`src/rtl/cpu_bus_responder.sv`:
```
// CPU memory-bus target: internal HRAM/IF/IE, external req/ack forwarding
// with T3 stall and timeout, and interrupt flag bookkeeping.

package cpu_types_pkg;
    typedef enum logic [1:0] {
        T1 = 2'd0,
        T2 = 2'd1,
        T3 = 2'd2,
        T4 = 2'd3
    } t_phase_t;
endpackage

// state    | meaning
// IDLE     | waiting for a T1 with rd/wr
// INT_ACC  | internal HRAM/IF/IE access in progress
// EXT_WAIT | external request outstanding, stalling the CPU in T3
// EXT_DONE | external access finished (acked or timed out), wait for T4
module cpu_bus_responder
    import cpu_types_pkg::*;
#(
    parameter int WAIT_TIMEOUT = 255
) (
    input  logic        clk,
    input  logic        reset,
    input  t_phase_t    t_phase,
    input  logic [15:0] cpu_addr,
    input  logic [7:0]  cpu_wdata,
    input  logic        cpu_rd,
    input  logic        cpu_wr,
    output logic [7:0]  cpu_rdata,
    output logic        cpu_wait,
    output logic        ext_req,
    output logic        ext_we,
    output logic [15:0] ext_addr,
    output logic [7:0]  ext_wdata,
    input  logic [7:0]  ext_rdata,
    input  logic        ext_ack,
    input  logic [4:0]  irq_set,
    input  logic [4:0]  int_ack,
    output logic [4:0]  int_pending,
    output logic        bus_err
);

    typedef enum logic [1:0] {IDLE, INT_ACC, EXT_WAIT, EXT_DONE} state_t;

    // Last stall cycle before the access is abandoned.
    localparam logic [7:0] TO_LAST = 8'(WAIT_TIMEOUT - 1);

    state_t      state, state_next;
    logic [15:0] addr_q;
    logic [7:0]  wdata_q;
    logic        we_q;
    logic [7:0]  stall_cnt;
    logic [4:0]  if_q, if_next;
    logic [7:0]  ie_q, ie_next;
    logic [7:0]  hram [0:127];

    logic req, is_int, latch, ack_hit, timeout;
    logic sel_hram, sel_if, sel_ie, int_rd, int_wr;

    assign ext_addr  = addr_q;
    assign ext_wdata = wdata_q;
    assign ext_we    = we_q;

    assign req      = (t_phase == T1) && (cpu_rd || cpu_wr);
    assign is_int   = (cpu_addr[15:7] == 9'h1FF) || (cpu_addr == 16'hFF0F);
    assign sel_ie   = (addr_q == 16'hFFFF);
    assign sel_if   = (addr_q == 16'hFF0F);
    assign sel_hram = (addr_q[15:7] == 9'h1FF) && !sel_ie;
    assign int_rd   = (state == INT_ACC) && (t_phase == T2) && !we_q;
    assign int_wr   = (state == INT_ACC) && (t_phase == T4) && we_q;

    // Interrupt flags: set strobes dominate both ack and a CPU write of 0.
    assign if_next = (((int_wr && sel_if) ? wdata_q[4:0] : if_q) & ~int_ack) | irq_set;
    assign ie_next = (int_wr && sel_ie) ? wdata_q : ie_q;

    // State register.
    always_ff @(posedge clk) begin
        if (reset) state <= IDLE;
        else       state <= state_next;
    end

    // Next-state decode, stall output and one-cycle event strobes.
    always_comb begin
        state_next = state;
        cpu_wait   = 1'b0;
        latch      = 1'b0;
        ack_hit    = 1'b0;
        timeout    = 1'b0;
        case (state)
            IDLE: begin
                if (req) begin
                    latch      = 1'b1;
                    state_next = is_int ? INT_ACC : EXT_WAIT;
                end
            end
            INT_ACC: begin
                if (t_phase == T4) state_next = IDLE;
            end
            EXT_WAIT: begin
                cpu_wait = (t_phase == T3) && !ext_ack;
                if (ext_ack) begin
                    ack_hit    = 1'b1;
                    state_next = EXT_DONE;
                end else if (cpu_wait && (stall_cnt == TO_LAST)) begin
                    timeout    = 1'b1;
                    state_next = EXT_DONE;
                end
            end
            EXT_DONE: begin
                if (t_phase == T4) state_next = IDLE;
            end
            default: state_next = IDLE;
        endcase
    end

    // Access latch, read data, external handshake, stall timer and IF/IE.
    always_ff @(posedge clk) begin
        if (reset) begin
            addr_q      <= 16'h0000;
            wdata_q     <= 8'h00;
            we_q        <= 1'b0;
            ext_req     <= 1'b0;
            cpu_rdata   <= 8'hFF;
            stall_cnt   <= 8'h00;
            bus_err     <= 1'b0;
            if_q        <= 5'h00;
            ie_q        <= 8'h00;
            int_pending <= 5'h00;
        end else begin
            if (latch) begin
                addr_q    <= cpu_addr;
                wdata_q   <= cpu_wdata;
                we_q      <= cpu_wr;
                stall_cnt <= 8'h00;
                ext_req   <= !is_int;
            end
            if (int_rd) begin
                if (sel_if)      cpu_rdata <= {3'b111, if_q};
                else if (sel_ie) cpu_rdata <= ie_q;
                else             cpu_rdata <= hram[addr_q[6:0]];
            end
            if (ack_hit) begin
                ext_req <= 1'b0;
                if (!we_q) cpu_rdata <= ext_rdata;
            end else if (timeout) begin
                ext_req   <= 1'b0;
                cpu_rdata <= 8'hFF;
                bus_err   <= 1'b1;
            end else if (cpu_wait) begin
                stall_cnt <= stall_cnt + 8'd1;
            end
            if_q        <= if_next;
            ie_q        <= ie_next;
            int_pending <= ie_next[4:0] & if_next;
        end
    end

    // HRAM write port; contents deliberately survive reset.
    always_ff @(posedge clk) begin
        if (int_wr && sel_hram) hram[addr_q[6:0]] <= wdata_q;
    end

endmodule
```
`config.mk`:
```
export PLATFORM = ihp-sg13g2
export DESIGN_NAME = cpu_bus_responder
export DESIGN_NICKNAME = d
export VERILOG_FILES = /design/src/rtl/cpu_bus_responder.sv
export SDC_FILE = /design/constraint.sdc
export NUM_CORES = 1
export LEC_CHECK = 0
export BUFFER_PORTS_ARGS = -buffer_cell sg13g2_buf_2
export CORE_ASPECT_RATIO = 1.2
export CORE_MARGIN = 20
export CORE_UTILIZATION = 35
export DETAILED_ROUTE_END_ITERATION = 6
export PLACE_DENSITY_LB_ADDON = 0.1
export SYNTH_ARGS = -nofsm -noshare
export SYNTH_HDL_FRONTEND = slang
export SYNTH_SLANG_ARGS = --single-unit
```
`constraint.sdc`:
```
create_clock -name clk -period 2.3 [get_ports clk]
set_clock_uncertainty 0.1 [all_clocks]
set_input_delay 0.46 -clock clk [delete_from_list [all_inputs] [get_ports clk]]
set_output_delay 0.46 -clock clk [all_outputs]
set_load 0.01 [all_outputs]
```
==> results.txt, run 1 <==
The tree built by TritonCTS fans out to 1,086 sinks. In this run the deepest clock path goes through 4 buffers. In this run the remaining antenna-violating nets after routing total 0. The tools report the first-pass GRT wire length as 316,000 µm.

Setup repair after global routing left no endpoint under its margin. The final clock period utilization by the worst path is 96.8%, and the I/O pin total is 90. For the total chip power, the log shows 45.8 mW. The worst setup path is launched from a flop.

The tree is rooted in a buf_16. Of the cells placed in the final design, the portion with a size suffix greater than 1 is 13.5%. The synthesis-to-layout area growth came out at 21.6%. After detailed placement, the total cell area comes to 106,000 µm².

In this run the most critical hold path is launched from irq_set[0]. The run gives 1,374 as the number of design-rule violations left by the first detailed-router iteration. The checks that failed: max-fanout violations. The number of endpoints with negative hold slack in the final report came out at 0. Post-synthesis cell type with the largest combined area: dfrbpq_1.

Summing the sequential cell areas from Yosys gives 56.1% of the chip area. The utilization after layout is 42.8%, and the number of synthesized register bits is 1,086. The area of the core is 269,000 µm². STA puts the critical path data required time at 2.48 ns. The final routed wirelength across all metal layers was 227,000 µm; the number of global-route vias before repair was 35,200. The via total after detailed routing was 31,700; the total inserted antenna cells was 0.

Number of placement rows: 150. For the initial cell density of the core, the log shows 35.2%. The post-detailed-route DRC marker count came out at 0.

At the worst endpoint, the arrival time is 2.41 ns. The number of distinct library cell variants in the gate-level netlist after synthesis is 34, and the x dimension of the die is 515 µm. Timing would allow up to 449 MHz. Counting instances, the worst hold path has a depth of 3. The power density over the cells is 397 nW/µm², and the final RePlAce weighted congestion is 0.482. The final-report setup violation count was 0; the mean instance size in the synthesized netlist was 26.0 µm². The number of antenna violations at the first check in global routing came out at 6. After clock tree synthesis, the clock-pin slew on the worst setup and hold paths is 0.03 ns. After layout, the worst setup slack is 0.0734 ns. For this design the static power due to leakage is 10,400 nW.

The vertical die dimension works out to 610 µm. Entering global routing, the biggest net connects 17 pins. TritonCTS built the clock tree. Final-layout setup total negative slack: 0 ns.

At the pin with the least slew margin, the transition time is 0.568 ns. In this run the critical register-to-register path is captured at cpu_rdata[5]$_SDFF_PP1_. Counting every instance in the synthesized netlist gives 3,644.

The max-fanout violation count is 1, and the maximum net fanout on the critical path is 7. The final max-slew violation count was 0; the total routing usage reported by global routing was 9.25%. After detailed routing, the number of vias per cell comes to 6.01. Predominant post-synthesis flop cell: dfrbpq_1. After synthesis, the cell types taking the most area are dfrbpq_1, mux2_1, mux4_1.

Prior to clock tree synthesis, the placed netlist has a worst setup slack of -0.0825 ns. The worst setup path is of the flop to flop kind. The total clock buffers created by CTS is 185.

The library cells used most frequently in the layout, excluding fill and tap cells, are mux2_1, dfrbpq_1, tiehi. The worst hold path terminates at if_q[0]$_SDFF_PP0_. The first detailed-routing pass took 4 iterations.

The final critical-path required period is 2.23 ns, and the maximum ir drop on the vdd rail is 12.8 mV. The net count of the finished layout is 5,316. Path type of the worst min-delay path: primary input to flop.

The worst setup path is captured at a flop. The run finished, with violations left. After detailed routing, the average wire length per cell comes to 43.0 µm. During tapcell insertion the tool placed 0 well taps. Detailed placement ended at an HPWL of 171,000 µm. The H-tree generated during clock tree synthesis spans 5 levels.

The overflow left after global routing is 0, and the count of maximum capacitance violations is 0. The number of I/O port buffers was 89; the mapped cell area was 94,800 µm². Once layout is done, the placed cells without fillers occupy 115,000 µm². The library cell used most frequently in the layout, excluding fill and tap cells, is mux2_1. The die covers 314,000 µm².

Setup slack on the worst reg-to-reg path comes out at 0.07 ns. After synthesis, the largest area contributor takes up 56.1% of total cell area. The cell depth of the worst flop-to-flop path works out to 8. The startpoint identified for the worst register-to-register timing path is ext_addr[4]$_SDFFE_PP0P_. Clock latency on the worst-skew pair, taken at its later pin, is 0.44 ns.

Measured against its own limit, the worst slew margin works out to 77.3%. Yosys printed 2 warnings.
-- layout make-up --
type	count	area, µm²
repair buffers	791	9270
fillers	15400	154000
flip-flops and latches	1086	53200
clock buffers	193	8750
clock inverters	1	7.26
multi-input cells	2086	36000
inverters	31	171
tie cells	1086	7880
-- cells in the mapped netlist, types with 9 or more instances --
cell / number
nor3_1: 22
nand2_1: 123
mux2_1: 1096
a21oi_1: 78
or2_1: 13
nor2_1: 119
inv_1: 30
buf_2: 83
nand3_1: 45
nor2_2: 63
nand3b_1: 9
buf_1: 173
nor2b_1: 26
buf_8: 83
and2_1: 20
dfrbpq_1: 1086
nand4_1: 25
a221oi_1: 25
a22oi_1: 45
nand2b_1: 46
nor4_1: 18
buf_4: 101
mux4_1: 240
o21ai_1: 44
-- worst max-delay path, cell delays in order, from the launching register on --
cell and delay (ns):
dfrbpq_1 0.31, nand2b_1 0.14, buf_1 0.31, nor4_1 0.18, a21oi_2 0.20, nand4_1 0.40, a221oi_1 0.21, buf_2 0.15
a22oi_1 0.07
-- flip-flops by register name, indices dropped and copies added, names as in the netlist, named ones only --
register,count
ext_we,1
bus_err,1
cpu_rdata,8
hram,1016
stall_cnt,8
if_q,5
ext_addr,16
state,2
ie_q,8
int_pending,5
ext_wdata,8
ext_req,1
-- power by group --
group	switching [mW]	total, mW	internal [mW]
Combinational	0.976	1.70	0.719
Clock	6.19	18.4	12.2
Sequential	0.0586	25.7	25.6
Total	7.22	45.8	38.6
-- what timing repair did --
action / in CTS / in global routing
endpoints found under the setup margin: 3 / 221
setup buffers: 3 / 4
endpoints found under the hold margin: 15 / 0
resized for setup: 1 / 17
pin swaps: 2 / 9
hold buffers: 15 / 0
-- kinds of logic after synthesis --
| group | after synthesis | synth area share [%] |
|---|---|---|
| AO/OA/AOI/OAI | 200 | 2.17 |
| buffers and inverters | 471 | 5.91 |
| flip-flops | 1086 | 56.1 |
| multiplexers | 1336 | 30.6 |
| other | 1 | 0.00766 |
| AND/OR/NAND/NOR | 550 | 5.15 |
-- metrics by stage --
step	hold slack, ns	instances
4_1_cts	0.00190	5273
6_report	0.133	5274
3_5_place_dp	0.195	5061
2_1_floorplan	0.173	4729
5_1_grt	0.0170	5274
3_3_place_gp	0.178	5061
-- how the worst max path moves through the flow --
stage | from | end | slack (ns) | cells after the start
6_report | ext_addr[4]$_SDFFE_PP0P_ | cpu_rdata[5]$_SDFF_PP1_ | 0.07 | 8
2_1_floorplan | t_phase[1] | hram[65][0]$_DFFE_PP_ | 0.39 | 13
3_3_place_gp | t_phase[1] | hram[65][7]$_DFFE_PP_ | -0.13 | 11
4_1_cts | flop | cpu_rdata[6]$_SDFF_PP1_ | 0.002 | 11
3_5_place_dp | t_phase[1] | hram[65][4]$_DFFE_PP_ | -0.08 | 11
5_1_grt | flop | cpu_rdata[2]$_SDFF_PP1_ | 0.003 | 11
-- metal layers --
layer / up-vias / routed length, µm / GRT usage, %
Metal1: 16500 / - / -
Metal2: 14900 / 118000 / 21.7
Metal3: 321 / 106000 / 15.8
Metal5: - / 36 / 0
Metal4: 4 / 2550 / 0.0224
(Power assumes the default switching activity.)
==> run 2: changes to the inputs <==
- CTS_CLUSTER_DIAMETER: not set -> 150
- clock period: 2.3 -> 2.8 ns (I/O delays scaled with it)
==> run 2 against run 1 <==
Net effect: the flow still finishes with violations (max-fanout violations); worst hold slack gained 0.058 ns; flip-flop and latch count is the same; highest routed layer unchanged; global-route usage decreased by 0.15 points; clock power is 18% lower; clock-buffer cell count unchanged; via count fell by 1.6%; total power fell by 18%; combinational power decreased by 22%; routed wire length fell by 1.5%; worst setup slack gained 0.29 ns; sequential share of layout area up 1.2 points; critical path depth up 1.
==> results.txt, run 2 (synthesized netlist as in run 1, its figures left out) <==
The tools report the area after detailed placement as 104,000 µm² (-2.4%). The net switching power figure came out at 5.93 mW (-18%). For the number of global-route vias before repair, the log shows 34,400 (-2.2%). The number of endpoints with negative hold slack in the final report came out at 0 (unchanged). The run gives 1,086 (unchanged) as the sink count of the clock tree. The checks that failed: max-fanout violations.

The category of the most critical setup path is flop to flop. The logs give 5 (unchanged) for the number of H-tree branching levels and 269,000 µm² (unchanged) for the area of the core. The number of buffers and inverters on the critical path is 4 (+2), and the number of search-and-repair iterations in the first detailed-routing pass is 4 (unchanged).

The tools report the total clock buffers created by CTS as 185 (unchanged). The flip-flop count of the largest register after layout was 1,016 (unchanged); the final routed wirelength across all metal layers was 223,000 µm (-1.5%). The power density over the cells is 334 nW/µm² (-16%), and the final-layout setup total negative slack is 0 ns (unchanged).

The run gives 411 MHz (-8.6%) as the maximum clock rate. The post-detailed-route wirelength per cell works out to 43.1 µm (+0.39%). The maximum net fanout on the critical path was 8 (+1).

The run gives 0 (unchanged) as the number of routed nets with antenna violations. The launching element type of the critical path was a flop. The flow ran to the end, but the final reports show violations. The library cell used most frequently in the layout, excluding fill and tap cells, is mux2_1. The critical path's largest stage delay was 0.47 ns (+0.07 ns); the maximum number of buffers from clock root to sink was 4 (unchanged). The via total after detailed routing came out at 31,200 (-1.6%). Setup repair after global routing left no endpoint under its margin.

The final max-slew violation count is 0 (unchanged), and the synthesis-to-layout area growth is 18.6%. The kind of cell with the highest combined delay along the critical path is buffers and inverters. The slowest stage of the critical path belongs to the cell a221oi_1.

The fraction of final layout cells with drive strength greater than 1 was 11.2% (-2.4 points); the number of antenna violations at the first check in global routing was 6 (unchanged). The vertical die dimension was 610 µm (unchanged). The post-detailed-route DRC marker count was 0 (unchanged). The maximum ir drop on the vdd rail is 6.79 mV (-47%). The tools report the sum of net half-perimeters after detailed placement as 168,000 µm (-1.7%). The tools report the maximum number of pins on one net before global-route repair as 17 (unchanged).

The tools report the initial cell density of the core as 35.2% (unchanged). TritonCTS built the clock tree. The number of placement rows was 150 (unchanged); the first-pass GRT wire length was 311,000 µm (-1.5%).

The clock latency on the worst-skew pair is 0.44 ns (about the same). The final critical-path required period is 2.44 ns (+0.209 ns). The combinational share of power came out at 3.5% (-0.2 points). The tools report the post-CTS setup-driven buffer insertion count as 0 (-3). The final RePlAce weighted congestion is 0.475 (-1.4%), and the number of filler instances in the final layout is 15,500 (+1.1%). For the final-report setup violation count, the log shows 0 (unchanged). The clock slew at the register clock pins of the worst setup and hold paths came out at 0.02 ns (about the same).

The data required time of the worst path is 2.98 ns (+0.50 ns). Counting stages on the worst path, the most repeated cell is buf_8. The switching power as a share of total power works out to 15.8% (about the same).

Number of design-rule violations left by the first detailed-router iteration: 1,371 (-0.22%). The number of I/O port buffers was 89 (unchanged). The power share of the clock group is 40.3% (about the same). The CTS root buffer was buf_16. The overflow left after global routing was 0 (unchanged); the die area was 314,000 µm² (unchanged). The final-layout worst hold slack came out at 0.190 ns (+0.0578 ns). Traced cell by cell, the critical path runs through buf_8 -> buf_8 -> buf_2 -> buf_1 -> mux4_1 -> a22oi_1 -> nand4_1 -> a221oi_1 -> nor3_1.

The run gives 2 (+1) as the max-fanout violation count. The total routing usage reported by global routing came out at 9.10% (-0.15 points). The I/O pin total is 90 (unchanged), and the x dimension of the die is 515 µm (unchanged). The worst hold path belongs to the class flop to flop. Utilization after layout: 41.8% (-1.1 points). The count of maximum capacitance violations is 0 (unchanged).

The arrival time at the worst endpoint came out at 2.61 ns (+0.20 ns). The number of well taps was 0 (unchanged); the number of vias per cell after detailed routing was 6.02 (+0.29%). Internal power: 31.6 mW (-18%). Total non-filler cell area in the finished layout: 112,000 µm² (-2.5%).

The capturing element type of the critical path was a flop. The register share of total power came out at 56.2% (about the same). In the layout the commonest cells are mux2_1, tiehi, dfrbpq_1.

The leakage component of the power was 10,500 nW (+0.93%). The actual slew at the worst max-slew pin is 0.589 ns (+0.0208 ns). The tools report the headroom to the max-slew limit as 76.5% (-0.83 points).

The number of nets in the final layout is 5,211 (-2.0%). The final clock period utilization by the worst path works out to 87.0% (-9.8 points).
[run 2: cell count changes in the layout (fill, tap and decap cells not counted), moves of 2 or more]
cell | previous run | this run
buf_2 | 229 | 233
inv_1 | 30 | 32
antennanp | 0 | 4
buf_4 | 63 | 42
buf_1 | 331 | 371
nor2b_1 | 23 | 26
nor2b_2 | 3 | 0
dlygate4sd3_1 | 15 | 0
buf_8 | 152 | 39
[run 2: timing repair]
| action | 4_1_cts | 5_1_grt |
|---|---|---|
| gates resized for setup | 0 | 1 |
| setup endpoints to repair | 0 | 2 |
| hold buffers | 0 | 0 |
[run 2: power groups by stage]
stage	clock network, mW	logic [mW]	registers, mW
2_1_floorplan	0	0.881	21.2
3_3_place_gp	0	1.33	21.3
3_5_place_dp	0	1.32	21.3
4_1_cts	15.3	1.32	21.1
5_1_grt	15.9	1.45	21.1
6_report	15.1	1.33	21.1
[run 2: final timing paths]
kind	cells after the start	slack, ns	endpoint	startpoint
max	9	0.36	cpu_rdata[4]$_SDFF_PP1_	flop
min	2	0.19	bus_err$_SDFFE_PP0P_	bus_err$_SDFFE_PP0P_
max reg2reg	9	0.36	cpu_rdata[4]$_SDFF_PP1_	flop
min reg2reg	2	0.19	bus_err$_SDFFE_PP0P_	bus_err$_SDFFE_PP0P_
[run 2: layout make-up]
cell class                      instances  area [µm²]  share of cell area (%)
Tie cell                             1086        7880                    7.01
Sequential cell                      1086       53200                    47.3
Antenna cell                            4        21.8                  0.0194
Inverter                               31         171                   0.152
Timing Repair Buffer                  686        6380                    5.68
Clock inverter                          2        10.9                 0.00969
Clock buffer                          193        8750                    7.79
Multi-Input combinational cell       2086       36000                    32.0
[run 2: per-stage QoR]
stage | power [mW] | instances | worst slack (ns)
floorplan | 22.1 | 4729 | 0.794
global placement | 22.6 | 4975 | 0.0329
detailed placement | 22.6 | 4975 | 0.0448
CTS | 37.7 | 5170 | 0.182
global route | 38.4 | 5170 | 0.199
finish | 37.6 | 5174 | 0.364
[run 2: per-layer routing]
layer | vias up | wire length [µm] | track usage, %
Metal5 | - | 184 | 0.0150
Metal4 | 9 | 3080 | 0.0830
Metal1 | 16200 | - | -
Metal2 | 14600 | 117000 | 21.6
Metal3 | 325 | 103000 | 15.3
[run 2: worst min-delay path, stage by stage (launching register included)]
cell and delay, ns:
dfrbpq_1 0.17, inv_1 0.03, a21oi_1 0.05
==> run 3: changes to the inputs <==
- CORE_UTILIZATION: 35 -> 40
==> run 3 against run 2 <==
Net effect: the flow still finishes with violations (max-fanout violations); cell count decreased by 0.85%; register-to-register slack got worse by 0.13 ns; design area decreased by 0.57%; non-clock buffer count decreased by 39; fmax decreased by 4.9%; clock-buffer cell count unchanged; routed wire length decreased by 5.3%; sequential power about the same; clock power about the same; via count increased by 0.45%; sequential share of layout area increased by 0.27 points; largest power group unchanged.
==> results.txt, run 3 (synthesized netlist as in run 1, its figures left out) <==
The run finished, with violations left. The checks that failed: max-fanout violations. The critical path goes through buf_8 -> buf_2 -> buf_2 -> nor2b_1 -> a221oi_1 -> nand3b_1 -> a221oi_1 -> a221oi_1 -> buf_1 -> a22oi_1. The quantity of hold-fixing buffers added after cts was 0 (unchanged); the maximum number of pins on one net before global-route repair was 17 (unchanged).

The critical path's largest stage delay is 0.42 ns (-0.05 ns), and the actual slew at the worst max-slew pin is 0.586 ns (-0.00264 ns). For the number of endpoints with negative hold slack in the final report, the log shows 0 (unchanged). The clock slew at the register clock pins of the worst setup and hold paths came out at 0.02 ns (about the same). The number of antenna violations at the first check in global routing was 4 (-2); the data required time of the worst path was 2.99 ns (about the same). For the count of maximum capacitance violations, the log shows 0 (unchanged). The maximum number of buffers from clock root to sink was 4 (unchanged). The top cell types in the final layout, fill and taps aside, are mux2_1, dfrbpq_1, tiehi. The tools report the max-fanout violation count as 1 (-1). The logs give 185 (unchanged) for the total clock buffers created by CTS and 0 (-4) for the total inserted antenna cells. The vertical die dimension was 573 µm (-6.0%). The number of H-tree branching levels was 5 (unchanged). The x dimension of the die is 484 µm (-6.0%).

The number of I/O port buffers was 89 (unchanged). Instance count along the most critical hold path: 2 (unchanged). The post-detailed-route DRC marker count was 0 (unchanged); the final max-slew violation count was 0 (unchanged). The synthesis-to-layout area growth is 17.9%, and the maximum net fanout on the critical path is 6 (-2).

The flip-flop count of the largest register after layout was 1,016 (unchanged); the maximum ir drop on the vdd rail was 4.87 mV (-28%). The cell depth of the worst flop-to-flop path works out to 10 (+1). Post-detailed-route wirelength per cell: 41.2 µm (-4.4%).

The tools report the launching element type of the critical path as a flop. The number of buffers and inverters on the critical path came out at 4 (unchanged). The sum of net half-perimeters after detailed placement is 162,000 µm (-4.0%), and the fraction of final layout cells with drive strength greater than 1 is 10.8% (-0.38 points).

The run gives 140 (-6.7%) as the number of placement rows. The logs give 390 MHz (-4.9%) for the maximum clock rate and 4790 µm (+56%) for the total Metal4 wirelength after detailed routing. The cell family contributing the most delay on the critical path is buffers and inverters. For the final routed wirelength across all metal layers, the log shows 211,000 µm (-5.3%). The final clock period utilization by the worst path is 91.5% (+4.5 points). Total chip power: 37.4 mW (-0.51%). The total routing usage reported by global routing came out at 9.72% (+0.62 points).

The power density over the cells works out to 334 nW/µm² (about the same). The number of routed nets with antenna violations is 0 (unchanged). The I/O pin total came out at 90 (unchanged). The run gives 1,086 (unchanged) as the sink count of the clock tree. The most frequent standard cell in the layout excluding fill and tap cells was mux2_1. The initial cell density of the core was 40.3% (+5.1 points).

The post-cts repair resize count was 0 (unchanged). The final RePlAce weighted congestion was 0.511 (+7.4%); the post-CTS setup-driven buffer insertion count was 0 (unchanged). The tools report the headroom to the max-slew limit as 76.6% (+0.11 points). For the clock latency on the worst-skew pair, the log shows 0.43 ns (about the same). On the critical path, the stage with the largest delay is an instance of dfrbpq_1. In this run the worst hold path is classified as primary input to flop.

The tree is rooted in a buf_16. The area of the core came out at 235,000 µm² (-13%). The tools report the number of well taps as 0 (unchanged). The final critical-path required period was 2.56 ns (+0.126 ns); the overflow left after global routing was 0 (unchanged).

The run gives 0 ns (unchanged) as the final-layout setup total negative slack. The Metal2 wire length came out at 108,000 µm (-7.6%). The detailed-routed wire length on Metal3 is 98,800 µm (-4.2%), and the die area is 278,000 µm² (-12%). The critical path's most frequent cell was a221oi_1. The via total after detailed routing is 31,300 (+0.45%). Setup repair after global routing left no endpoint under its margin. The worst setup path is captured at a flop. The first-pass GRT wire length was 298,000 µm (-4.4%); the instance count on the critical path was 10 (+1). The arrival time at the worst endpoint was 2.76 ns (+0.15 ns). The worst setup path is of the flop to flop kind. The number of nets in the final layout is 5,172 (-0.75%), and the leakage component of the power is 8430 nW (-20%). Number of vias per cell after detailed routing: 6.10 (+1.3%).

Number of search-and-repair iterations in the first detailed-routing pass: 5 (+1). TritonCTS built the clock tree. The logs give 1,549 (+13%) for the number of design-rule violations left by the first detailed-router iteration and 0 (unchanged) for the final-report setup violation count. For the number of global-route vias before repair, the log shows 34,000 (-1.2%).
[run 3: cell types whose count changed in the layout (fill, tap and decap cells not counted)]
cell,delta
buf_8,-17
antennanp,-4
dfrbpq_2,-1
buf_16,-1
buf_1,-14
buf_2,-4
inv_2,+1
nor4_2,+1
nor4_1,-1
inv_1,-2
dfrbpq_1,+1
buf_4,-3
[run 3: final timing paths]
path	to	from	slack [ns]
max	cpu_rdata[5]$_SDFF_PP1_	flop	0.24
min	bus_err$_SDFFE_PP0P_	reset	0.20
max reg2reg	cpu_rdata[5]$_SDFF_PP1_	flop	0.24
min reg2reg	bus_err$_SDFFE_PP0P_	bus_err$_SDFFE_PP0P_	0.20
[run 3: where the power goes]
part / internal (mW) / switching, mW
registers: 21.1 / 0.0415
logic: 0.525 / 0.771
clock network: 10.0 / 4.94
total: 31.6 / 5.75
[run 3: layout make-up]
| class | count | area (µm²) |
|---|---|---|
| clock buffer | 193 | 8750 |
| clock inverter | 1 | 7.26 |
| fill | 12800 | 123000 |
| inverter | 31 | 171 |
| multi-input combinational | 2086 | 36000 |
| sequential | 1086 | 53200 |
| tie | 1086 | 7880 |
| timing repair buffer | 647 | 5750 |
[run 3: stage by stage]
step | std cells | hold slack (ns) | instance area, µm² | worst slack (ns) | utilization [%]
finish | 5130 | 0.196 | 112000 | 0.238 | 47.6
global placement | 4936 | 0.183 | 103000 | 0.0758 | 43.8
global route | 5130 | 0.00667 | 112000 | 0.0578 | 47.6
floorplan | 4729 | 0.173 | 103000 | 0.794 | -
detailed placement | 4936 | 0.189 | 103000 | 0.0895 | 43.8
CTS | 5130 | 0.0842 | 112000 | 0.0908 | 47.6
[run 3: per-layer routing]
metal | up-vias | track usage [%] | share of wire, %
Metal1 | 16200 | - | -
Metal2 | 14700 | 22.9 | 51
Metal3 | 474 | 16.5 | 47
Metal4 | 5 | 0.0686 | 2.3
Metal5 | - | 0 | 0.0038
[run 3: worst register-to-register path, stage delays in order (launching register included)]
cell and delay (ns):
dfrbpq_1 0.42, buf_8 0.19, buf_2 0.20, buf_2 0.21, nor2b_1 0.34, a221oi_1 0.23
nand3b_1 0.18, a221oi_1 0.22, a221oi_1 0.15, buf_1 0.12, a22oi_1 0.08
